$ cat config.mk
export PLATFORM = ihp-sg13g2
export DESIGN_NAME = reaction_timer_flat
export DESIGN_NICKNAME = d
export VERILOG_FILES = /design/src/rtl/react_pkg.sv /design/src/rtl/reaction_timer_if.sv /design/src/rtl/bcd_counter4.sv /design/src/rtl/reaction_timer.sv /design/src/flat_wrapper.sv
export SDC_FILE = /design/constraint.sdc
export NUM_CORES = 1
export LEC_CHECK = 0
export BUFFER_PORTS_ARGS = -buffer_cell sg13g2_buf_1
export CAP_MARGIN = 20
export CELL_PAD_IN_SITES_DETAIL_PLACEMENT = 1
export CELL_PAD_IN_SITES_GLOBAL_PLACEMENT = 1
export CORE_MARGIN = 25
export CORE_UTILIZATION = 40
export DETAILED_ROUTE_END_ITERATION = 6
export PLACE_DENSITY = 0.83
export SLEW_MARGIN = 20
export SYNTH_ARGS = -nofsm -noshare
export SYNTH_HDL_FRONTEND = slang
export SYNTH_HIERARCHICAL = 1
export SYNTH_SLANG_ARGS = --single-unit
$ cat constraint.sdc
create_clock -name clk -period 1.4 [get_ports clk]
set_input_delay 0.14 -clock clk [delete_from_list [all_inputs] [get_ports clk]]
set_output_delay 0.14 -clock clk [all_outputs]
set_load 0.005 [all_outputs]
$ cat src/rtl/react_pkg.sv
// Shared types and constants for the reaction timer: FSM state encoding and BCD geometry.
// The EARLY state only exists when REACT_EARLY_DETECT_EN is defined.
package react_pkg;

    localparam int BCD_W      = 4;
    localparam int BCD_DIGITS = 4;
    localparam int BCD_BITS   = BCD_W * BCD_DIGITS;

    typedef enum logic [2:0] {
        IDLE,
        ARMED,
        MEASURE,
`ifdef REACT_EARLY_DETECT_EN
        HOLD,
        EARLY
`else
        HOLD
`endif
    } state_t;

    function automatic logic [BCD_W-1:0] bcd_digit_inc(input logic [BCD_W-1:0] d);
        return (d == BCD_W'(9)) ? '0 : d + BCD_W'(1);
    endfunction

endpackage

$ cat src/rtl/reaction_timer_if.sv
// Control/status bundle between the reaction timer and its surroundings.
// master drives the stimulus side (start, time_out, tick, key); slave is the timer.
interface reaction_timer_if;
    import react_pkg::*;

    logic                start;
    logic                time_out;
    logic                tick;
    logic                key;
    logic                led;
    logic [BCD_BITS-1:0] bcd;
    logic                done;
    logic                early;

    modport master (
        output start, time_out, tick, key,
        input  led, bcd, done, early
    );

    modport slave (
        input  start, time_out, tick, key,
        output led, bcd, done, early
    );
endinterface

$ cat src/rtl/bcd_counter4.sv
// Four-digit BCD up-counter with synchronous clear, count enable and saturation at MAX_BCD.
module bcd_counter4
    import react_pkg::*;
#(
    parameter logic [BCD_BITS-1:0] MAX_BCD = 16'h9999
) (
    input  logic                clk,
    input  logic                rst_n,
    input  logic                clr,
    input  logic                en,
    output logic [BCD_BITS-1:0] count
);

    logic [BCD_BITS-1:0]   count_reg;
    logic [BCD_BITS-1:0]   count_next;
    logic [BCD_DIGITS-1:0] carry;

    // Saturation blocks the increment at the source of the ripple chain.
    assign carry[0] = en && (count_reg != MAX_BCD);

    generate
        for (genvar gi = 0; gi < BCD_DIGITS; gi++) begin : g_digit
            logic [BCD_W-1:0] digit;
            assign digit = count_reg[gi*BCD_W +: BCD_W];
            assign count_next[gi*BCD_W +: BCD_W] = carry[gi] ? bcd_digit_inc(digit) : digit;
            if (gi < BCD_DIGITS - 1) begin : g_carry
                assign carry[gi+1] = carry[gi] && (digit == BCD_W'(9));
            end
        end
    endgenerate

    always_ff @(posedge clk) begin
        if (!rst_n) begin
            count_reg <= '0;
        end else if (clr) begin
            count_reg <= '0;
        end else begin
            count_reg <= count_next;
        end
    end

    assign count = count_reg;

endmodule

$ cat src/rtl/reaction_timer.sv
// Reaction timer: arms on start, times from the time_out rising edge until key, in BCD milliseconds.
// Define REACT_EARLY_DETECT_EN to flag key presses made while still ARMED (EARLY state).
module reaction_timer
    import react_pkg::*;
#(
    parameter logic [BCD_BITS-1:0] MAX_BCD = 16'h9999,
    parameter int                  TICK_MS = 1
) (
    input  logic              clk,
    input  logic              rst_n,
    reaction_timer_if.slave   io
);

    if (TICK_MS < 1) begin : g_bad_tick_ms
        $error("TICK_MS must be at least 1");
    end

    state_t state_reg, state_next;
    logic   to_q_reg;
    logic   led_reg, led_next;
    logic   done_reg, done_next;
    logic   cnt_clr, cnt_en;
    logic   to_rise;

    assign to_rise = io.time_out && !to_q_reg;

`ifdef REACT_EARLY_DETECT_EN
    logic early_reg, early_next;
`endif

    always_comb begin
        state_next = state_reg;
        led_next   = led_reg;
        done_next  = 1'b0;
        cnt_clr    = 1'b0;
        cnt_en     = 1'b0;
`ifdef REACT_EARLY_DETECT_EN
        early_next = early_reg;
`endif
        // start restarts from any state and never produces a done pulse.
        if (io.start) begin
            state_next = ARMED;
            led_next   = 1'b0;
            cnt_clr    = 1'b1;
`ifdef REACT_EARLY_DETECT_EN
            early_next = 1'b0;
`endif
        end else begin
            case (state_reg)
                ARMED: begin
`ifdef REACT_EARLY_DETECT_EN
                    if (io.key) begin
                        state_next = EARLY;
                        early_next = 1'b1;
                    end else if (to_rise) begin
                        state_next = MEASURE;
                        led_next   = 1'b1;
                        cnt_clr    = 1'b1;
                    end
`else
                    if (to_rise) begin
                        state_next = MEASURE;
                        led_next   = 1'b1;
                        cnt_clr    = 1'b1;
                    end
`endif
                end
                MEASURE: begin
                    // The stop key wins over a coincident tick so the frozen value is exact.
                    if (io.key) begin
                        state_next = HOLD;
                        led_next   = 1'b0;
                        done_next  = 1'b1;
                    end else begin
                        cnt_en = io.tick;
                    end
                end
                default: ;
            endcase
        end
    end

    always_ff @(posedge clk) begin
        if (!rst_n) begin
            state_reg <= IDLE;
            to_q_reg  <= 1'b0;
            led_reg   <= 1'b0;
            done_reg  <= 1'b0;
        end else begin
            state_reg <= state_next;
            to_q_reg  <= io.time_out;
            led_reg   <= led_next;
            done_reg  <= done_next;
        end
    end

`ifdef REACT_EARLY_DETECT_EN
    always_ff @(posedge clk) begin
        if (!rst_n) begin
            early_reg <= 1'b0;
        end else begin
            early_reg <= early_next;
        end
    end
    assign io.early = early_reg;
`else
    assign io.early = 1'b0;
`endif

    bcd_counter4 #(
        .MAX_BCD (MAX_BCD)
    ) u_counter (
        .clk   (clk),
        .rst_n (rst_n),
        .clr   (cnt_clr),
        .en    (cnt_en),
        .count (io.bcd)
    );

    assign io.led  = led_reg;
    assign io.done = done_reg;

endmodule

$ cat src/flat_wrapper.sv
// flat-port wrapper written by rule: the top's interface ports become plain ports
module reaction_timer_flat import react_pkg::*;
#(
    parameter logic [BCD_BITS-1:0] MAX_BCD = 16'h9999,
    parameter int                  TICK_MS = 1
)
  (clk, rst_n, io_start, io_time_out, io_tick, io_key, io_led, io_bcd, io_done, io_early);
  reaction_timer_if io_i ();
  input  logic clk;
  input  logic rst_n;
  input wire logic [$bits(io_i.start)-1:0] io_start;
  input wire logic [$bits(io_i.time_out)-1:0] io_time_out;
  input wire logic [$bits(io_i.tick)-1:0] io_tick;
  input wire logic [$bits(io_i.key)-1:0] io_key;
  output wire logic [$bits(io_i.led)-1:0] io_led;
  output wire logic [$bits(io_i.bcd)-1:0] io_bcd;
  output wire logic [$bits(io_i.done)-1:0] io_done;
  output wire logic [$bits(io_i.early)-1:0] io_early;
  assign io_i.start = io_start;
  assign io_i.time_out = io_time_out;
  assign io_i.tick = io_tick;
  assign io_i.key = io_key;
  assign io_led = io_i.led;
  assign io_bcd = io_i.bcd;
  assign io_done = io_i.done;
  assign io_early = io_i.early;
  reaction_timer #(.MAX_BCD(MAX_BCD), .TICK_MS(TICK_MS)) u_core (.clk(clk), .rst_n(rst_n), .io(io_i));
endmodule
==> impl_metrics.yaml, run 1 <==
detailed_routing:
  initialDrtViolationCount: 69
  postRouteAntennaNets: 0
  wire_per_inst_um: 22.8
  wl_metal2_um: 2570
  route.metal3.wl_um: 1610
  dr.pass1.iters: 4
  vias_per_cell: 5.44
  drt_drc_violations_left: 0
  vias: 1001
  routed_wl_um: 4190
  wl_metal4_um: 6
yosys:
  ys.flop_type: "dfrbpq_1"
  ys_top_cells_by_area: "dfrbpq_1, nor2_1, o21ai_1"
  yosysWarnings: 5
  yosysTopAreaCell: "dfrbpq_1"
  synth-seq-area-share: 0.490
  ys_ff_latch: 21
  syn_area_per_cell_sq_um: 15.6
  synth_top_area_share: 0.490
  synth_cell_types: 29
  netlist_area_sq_um: 2100
  syn_inst: 135
sta:
  clock_skew_ns: 0.00583
  final_hold_viol_count: 0
  setup_tns_ns: 0
  whs_ns: 0.138
  relSlewSlack: 0.911
  drv_fanout: 0
  fmax_ghz: 0.792
  setup_viol: 0
  rsz0062_at_grt: "false"
  tightest_slew_ns: 0.224
  finalMaxSlewViolations: 0
  finalCritPeriodShare: 0.902
  min_period_ns: 1.26
grt:
  antenna_found_initial: 0
  grt_pass1_wl_um: 6780
  grt_start_max_net_pins: 9
  grt_usage: 0.0392
  grt.overflow.total: 0
  grt_pass1_vias: 1076
floorplanning:
  ioPinCount: 25
  die_w_um: 122
  initial_core_util: 0.429
  die_h_um: 122
  die-area_sq_um: 15000
  nWellTaps: 0
  std_cell_rows: 18
  design.core.area_sq_um: 4900
critical_path:
  cp-start-kind: "flip-flop"
  crit_arrival_ns: 1.32
  cp_data_required_time_ns: 1.46
  crit_type: "flip-flop to flip-flop"
  cp-end-kind: "flip-flop"
  cp_max_fo: 5
cts:
  cts_buffer_depth: 2
  htreeDepth: 2
  clk_latency_ns: 0.19
  cts_tree: "built"
  path_clk_slew_ns: 0.05
  cts_sinks: 21
  numCtsBuffers: 5
  root_buffer: "buf_4"
  cts_setup_buffers: 0
power:
  p_sw_frac: 0.146
  ir_worst_vdd_mv: 6.31
  p_int_mw: 0.962
  p_leak_nw: 137
  p_per_area_nw_per_um2: 452
  clkPwrFrac: 0.247
  pwr-share-comb: 0.028
  p_sw_mw: 0.165
  seq_power_share: 0.725
  totalPowerFinal_mw: 1.13
layout:
  fin_cells: 184
  n_fill_cell: 372
  regArea_sq_um: 1030
  final_cell_mix: "buf_1, dfrbpq_1, tiehi"
  drive_above_1_share: 0.0598
  largest_register_ffs: 16
  synthToLayoutAreaGrowth_pct: 18.7
  multi_input_area_sq_um: 973
  n_antenna_cell: 0
  layout_commonest_cell: "buf_1"
  nets: 189
placed_design:
  dp_hpwl_um: 3300
  placed_cells: 176
  io_buffers: 23
  place.gp.congestion: 0.486
run:
  maxCapViolations: 0
hold_path:
  hold_path_class: "input pin to flip-flop"
run_status:
  status: "finished clean"
cell families (layout without fill, tap and decap cells):
logic type	count (synthesis)	in the layout	synth area share
flip-flops	21	21	0.490
other	3	22	0.0104
multiplexers	2	2	0.0173
AO/OA/AOI/OAI	20	20	0.0907
AND/OR/NAND/NOR	69	69	0.301
XOR/XNOR	7	7	0.0484
buffers and inverters	13	43	0.0424
path summary, 6_finish.rpt:
path	start	endpoint	slack, ns	cells past startpoint
worst max-delay path	u_core/state_reg[1]	u_core/u_counter/count[11]	0.14	7
worst min-delay path	io_time_out	u_core/to_q_reg	0.14	3
worst max register to register	u_core/state_reg[1]	u_core/u_counter/count[11]	0.14	7
worst min register to register	u_core/io.led	u_core/io.led	0.31	2
per-layer routing:
layer | part of all wire | vias up | global-route usage
Metal1 | - | 548 | -
Metal2 | 0.61 | 449 | 0.109
Metal3 | 0.38 | 4 | 0.0543
Metal4 | 0.0014 | 0 | 0
Metal5 | 0 | - | 0
cell usage after synthesis (2+ instances only):
cell type	n
tiehi	2
inv_1	7
nand2b_1	5
mux2_1	2
nor2_1	18
buf_1	4
a22oi_1	2
and4_1	4
a21oi_1	8
nor2b_1	4
and2_1	5
o21ai_1	9
nand2_1	10
dfrbpq_1	21
xnor2_1	4
xor2_1	3
nand4_1	3
nor3_1	4
nand3_1	7
nor4_1	3
nand3b_1	2
per-stage QoR:
stage,setup WS (ns),utilization,area (sq um)
final,0.137,0.509,2490
after global routing,0.0494,0.509,2490
after detailed placement,0.108,0.488,2390
after floorplan,0.170,-,2240
after CTS,0.0936,0.506,2480
after global placement,0.133,0.488,2390
what timing repair did:
action,4_1_cts,5_1_grt
hold buffers,0,0
setup endpoints to repair,0,5
gates resized for setup,0,2
power by group through the flow:
stage,clock network (mW),logic (mW),registers [mW]
after detailed placement,0,0.0292,0.828
after CTS,0.286,0.0297,0.817
after global placement,0,0.0280,0.827
final,0.278,0.0311,0.817
after floorplan,0,0.0203,0.827
after global routing,0.312,0.0360,0.816
final cells by class:
class                           instances  area share
Sequential cell                        21       0.413
Multi-Input combinational cell         98       0.390
Timing Repair Buffer                   27      0.0787
Tie cell                               22      0.0641
Clock buffer                            5      0.0291
Inverter                                8      0.0182
Clock inverter                          3     0.00655
worst max-delay path, cell delays in order (launching register included):
cell and delay (ns):
dfrbpq_1 0.24, inv_2 0.06, nor4_2 0.15, and4_1 0.19, buf_1 0.12, and4_1 0.21
a22oi_1 0.08, a21oi_1 0.08
Note: power is estimated with default switching activity, not from simulation.
==> run 2, diff against run 1 <==
Settings changed: HOLD_SLACK_MARGIN from default to 0.08, PLACE_DENSITY 0.83 to 0.82, SYNTH_HIERARCHICAL 1 to default.
==> run 2 against run 1 <==
Against the previous run:
- critical path depth fell by 1
- flip-flop and latch count unchanged
- largest power group unchanged
- total power increased by 0.35%
- worst hold slack got worse by 0.038 ns
- sequential power is essentially flat
- synthesized area grew 2.9%
- setup slack improved by 0.050 ns
- cell count increased by 1.1%
- clock power about the same
==> impl_metrics.yaml, run 2 <==
layout:
  largest_register_ffs: 16
  layout_commonest_cell: "buf_1"
  drive_above_1_share: 0.0699
  regArea_sq_um: 1030
  synthToLayoutAreaGrowth_pct: 17.1
  n_antenna_cell: 0
  final_util: 0.483
  final_cell_mix: "buf_1, dfrbpq_1, tiehi"
  multi_input_area_sq_um: 1030
  nets: 191
  n_fill_cell: 386
placed_design:
  io_buffers: 23
  dp_hpwl_um: 3460
  place.gp.congestion: 0.469
cts:
  htreeDepth: 2
  cts_tree: "built"
  cts_buffer_depth: 2
  numCtsBuffers: 5
  cts_sinks: 21
  path_clk_slew_ns: 0.05
  hold_buffers: 0
  clk_latency_ns: 0.19
  cts_setup_buffers: 0
  root_buffer: "buf_4"
  cts_resized: 0
sta:
  drv_fanout: 0
  clock_skew_ns: 0.00459
  finalMaxSlewViolations: 0
  finalCritPeriodShare: 0.866
  min_period_ns: 1.21
  setup_tns_ns: 0
  relSlewSlack: 0.895
  final_hold_viol_count: 0
  rsz0062_at_grt: "false"
  fmax_ghz: 0.825
  setup_viol: 0
  tightest_slew_ns: 0.262
yosys:
  synth_commonest_cells: "dfrbpq_1, a21oi_1, nand2_1"
  ys.flop_type: "dfrbpq_1"
  synth_top_area_share: 0.476
  netlist_area_sq_um: 2160
  syn_area_per_cell_sq_um: 15.8
  yosysTopAreaCell: "dfrbpq_1"
  syn_inst: 137
  ys_ff_latch: 21
  synth_cell_types: 32
  ys_top_cells_by_area: "dfrbpq_1, a21oi_1, nand2_1"
  synth-seq-area-share: 0.476
  synth.most_common_cell: "dfrbpq_1"
  yosysWarnings: 1
floorplanning:
  ioPinCount: 25
  design.core.area_sq_um: 5240
  die_w_um: 124
  std_cell_rows: 19
  die_h_um: 124
  die-area_sq_um: 15300
  nWellTaps: 0
  initial_core_util: 0.412
power:
  p_leak_nw: 157
  p_per_area_nw_per_um2: 447
  clkPwrFrac: 0.248
  p_sw_mw: 0.168
  p_int_mw: 0.962
  totalPowerFinal_mw: 1.13
  seq_power_share: 0.722
  p_sw_frac: 0.149
  ir_worst_vdd_mv: 3.21
  pwr-share-comb: 0.029
detailed_routing:
  wire_per_inst_um: 22.9
  vias: 1052
  vias_per_cell: 5.66
  wl_metal4_um: 97
  routed_wl_um: 4260
  postRouteAntennaNets: 0
  initialDrtViolationCount: 53
  dr.pass1.iters: 6
  drt_drc_violations_left: 0
  wl_metal2_um: 2480
  route.metal3.wl_um: 1680
grt:
  grt_start_max_net_pins: 9
  antenna_found_initial: 0
  grt_pass1_vias: 1116
  grt.overflow.total: 0
  grt_pass1_wl_um: 6850
  grt_usage: 0.0401
critical_path:
  cp-end-kind: "flip-flop"
  cp-start-kind: "flip-flop"
  cp_data_required_time_ns: 1.47
  cpPeakStageDelay_ns: 0.23
  crit_type: "flip-flop to flip-flop"
  path_cells: "nor2b_2, and3_2, buf_1, nand4_1, xor2_1, nor2_1"
  cp_max_fo: 8
  crit_slowest_cell: "dfrbpq_1"
  crit_arrival_ns: 1.29
run_status:
  status: "finished clean"
hold_path:
  hold_path_class: "input pin to flip-flop"
run:
  maxCapViolations: 0
[run 2: per-layer routing]
| layer | vias up | part of all wire | track usage |
|---|---|---|---|
| Metal5 | - | 0.00094 | 0 |
| Metal4 | 2 | 0.023 | 0 |
| Metal3 | 21 | 0.39 | 0.0576 |
| Metal2 | 459 | 0.58 | 0.109 |
| Metal1 | 570 | - | - |
[run 2: final cells by class]
cell class,count,area share
Tie cell,22,0.0631
Multi-Input combinational cell,102,0.405
Clock buffer,5,0.0287
Inverter,8,0.0179
Sequential cell,21,0.406
Clock inverter,3,0.00645
Timing Repair Buffer,25,0.0724
[run 2: final timing paths]
path,from,endpoint,slack (ns),cells after the start
worst max-delay path,u_core.state_reg[1],u_core.u_counter.count[6],0.19,6
worst min register to register,u_core.io.led,u_core.io.led,0.32,2
worst min-delay path,io_time_out,u_core.to_q_reg,0.1,2
worst max register to register,u_core.state_reg[1],u_core.u_counter.count[6],0.19,6
[run 2: cell families (layout without fill, tap and decap cells)]
family / after synthesis / count (layout) / share of synthesized area
compound gates: 27 / 27 / 0.121
other cells: 2 / 22 / 0.00672
buf+inv: 12 / 41 / 0.0428
xor+xnor: 4 / 4 / 0.0269
mux: 1 / 1 / 0.00840
flops: 21 / 21 / 0.476
simple gates: 70 / 70 / 0.318
[run 2: power by group through the flow]
| stage | registers, mW | logic, mW | clock network (mW) |
|---|---|---|---|
| floorplan | 0.827 | 0.0229 | 0 |
| finish | 0.817 | 0.0332 | 0.281 |
| global placement | 0.827 | 0.0320 | 0 |
| detailed placement | 0.827 | 0.0324 | 0 |
| CTS | 0.816 | 0.0325 | 0.292 |
| global route | 0.816 | 0.0390 | 0.314 |
[run 2: per-stage QoR]
step | cell area, sq um | std cells | hold WS [ns] | worst slack (ns)
2_1_floorplan | 2310 | 157 | 0.225 | 0.327
3_3_place_gp | 2440 | 178 | 0.296 | 0.257
3_5_place_dp | 2440 | 178 | 0.307 | 0.218
4_1_cts | 2530 | 186 | 0.0954 | 0.193
5_1_grt | 2530 | 186 | 0.102 | 0.0726
6_report | 2530 | 186 | 0.0997 | 0.188
[run 2: worst max-delay path: cells and delay by family, from the launching register on]
kind / cells / cell delay, ns
flip-flops: 1 / 0.23
AND/OR/NAND/NOR: 4 / 0.56
XOR/XNOR: 1 / 0.13
buffers and inverters: 1 / 0.17
==> run 3, diff against run 2 <==
Settings changed: CORE_MARGIN 25 to 20, MAX_ROUTING_LAYER from default to Metal4.
==> run 3 against run 2 <==
Against the previous run:
- sequential share of layout area is essentially flat
- clock skew is 0.0019 ns lower
- cell area barely moved
- critical endpoint is now u_core.u_counter.count[0]
- die area fell by 16%
- combinational power grew 5%
- cell count unchanged
- first-iteration DRC count grew 40%
- critical path depth decreased by 1
- non-clock buffer count did not move
- maximum frequency decreased by 1.0%
- routed wire length up 2.5%
==> impl_metrics.yaml, run 3 (synthesis gave the netlist of run 2 again) <==
cts:
  numCtsBuffers: 5
  cts_sinks: 21
  hold_buffers: 0
  clk_latency_ns: 0.20
  cts_tree: "built"
  path_clk_slew_ns: 0.04
  htreeDepth: 2
  root_buffer: "buf_4"
  cts_setup_buffers: 0
  cts_resized: 0
  cts_buffer_depth: 2
detailed_routing:
  vias_per_cell: 5.69
  dr.pass1.iters: 4
  routed_wl_um: 4370
  drt_drc_violations_left: 0
  top_layer: "Metal4"
  wire_per_inst_um: 23.5
  initialDrtViolationCount: 74
  wl_metal4_um: 28
  wl_metal2_um: 2600
  route.metal3.wl_um: 1740
  postRouteAntennaNets: 0
  vias: 1058
sta:
  finalCritPeriodShare: 0.875
  rsz0062_at_grt: "false"
  tightest_slew_ns: 0.292
  whs_ns: 0.102
  drv_fanout: 0
  clock_skew_ns: 0.00268
  setup_tns_ns: 0
  min_period_ns: 1.23
  final_hold_viol_count: 0
  fmax_ghz: 0.816
  relSlewSlack: 0.884
  finalMaxSlewViolations: 0
  setup_viol: 0
layout:
  synthToLayoutAreaGrowth_pct: 17.0
  n_antenna_cell: 0
  n_fill_cell: 377
  nets: 191
  drive_above_1_share: 0.0645
  fin_area_sq_um: 2530
  final_cell_mix: "buf_1, dfrbpq_1, tiehi"
  largest_register_ffs: 16
  layout_commonest_cell: "buf_1"
placed_design:
  dpl_cell_area_sq_um: 2440
  io_buffers: 23
  place.gp.congestion: 0.604
  dp_hpwl_um: 3450
power:
  totalPowerFinal_mw: 1.14
  p_leak_nw: 137
  p_per_area_nw_per_um2: 451
  ir_worst_vdd_mv: 3.33
floorplanning:
  ioPinCount: 25
  design.core.area_sq_um: 4960
  initial_core_util: 0.435
  die_h_um: 114
  std_cell_rows: 18
  die_w_um: 114
  nWellTaps: 0
  die-area_sq_um: 12900
critical_path:
  cp_data_required_time_ns: 1.47
  cpMostUsedCell: "nor2_1"
  crit_type: "flip-flop to flip-flop"
  cp_max_fo: 8
  cp-start-kind: "flip-flop"
  cpPeakStageDelay_ns: 0.27
  critical-path-top-delay-family: "simple AND/OR/NAND/NOR gates"
  crit_buf_inv: 0
  cp-end-kind: "flip-flop"
  crit_slowest_cell: "nand4_1"
  path_cells: "nor2_1, nand4_1, nor2_1, a21oi_1, nor2_1"
  crit_arrival_ns: 1.29
run_status:
  status: "finished clean"
hold_path:
  hold_path_class: "input pin to flip-flop"
grt:
  grt_pass1_vias: 1111
  grt.overflow.total: 0
  antenna_found_initial: 0
  grt_start_max_net_pins: 9
  grt_usage: 0.0710
  grt_pass1_wl_um: 7090
run:
  maxCapViolations: 0
## run 3: changes by cell type in the layout (fill, tap and decap cells not counted)
cell | previous run | this run
buf_1 | 24 | 25
buf_2 | 1 | 0
## run 3: path summary, 6_finish.rpt
| path | start | slack, ns | cells past startpoint | to |
|---|---|---|---|---|
| worst max-delay path | u_core.u_counter.count[9] | 0.17 | 5 | u_core.u_counter.count[0] |
| worst min-delay path | io_time_out | 0.10 | 2 | u_core.to_q_reg |
| worst max register to register | u_core.u_counter.count[9] | 0.17 | 5 | u_core.u_counter.count[0] |
| worst min register to register | u_core.state_reg[0] | 0.31 | 1 | u_core.io.done |
## run 3: report_power, final
part	switching [mW]	internal [mW]
combinational	0.0250	0.00974
clock	0.151	0.138
sequential	0.00241	0.814
total	0.178	0.962
## run 3: metrics by stage
step,std cells,setup WS [ns],utilization
finish,186,0.175,0.510
global route,186,0.0593,0.510
CTS,186,0.202,0.510
detailed placement,178,0.223,0.492
global placement,178,0.252,0.492
floorplan,157,0.327,-
## run 3: layout make-up
type	instances	area (sq um)	area share
sequential	21	1030	0.407
multi-input combinational	102	1030	0.405
timing repair buffer	25	181	0.0717
inverter	8	45.4	0.0179
clock buffer	5	72.6	0.0287
tie	22	160	0.0631
clock inverter	3	16.3	0.00646
## run 3: metal layers
layer | GRT usage | vias up
Metal4 | 0 | 0
Metal1 | - | 567
Metal2 | 0.140 | 483
Metal3 | 0.0724 | 8
Metal5 | - | -
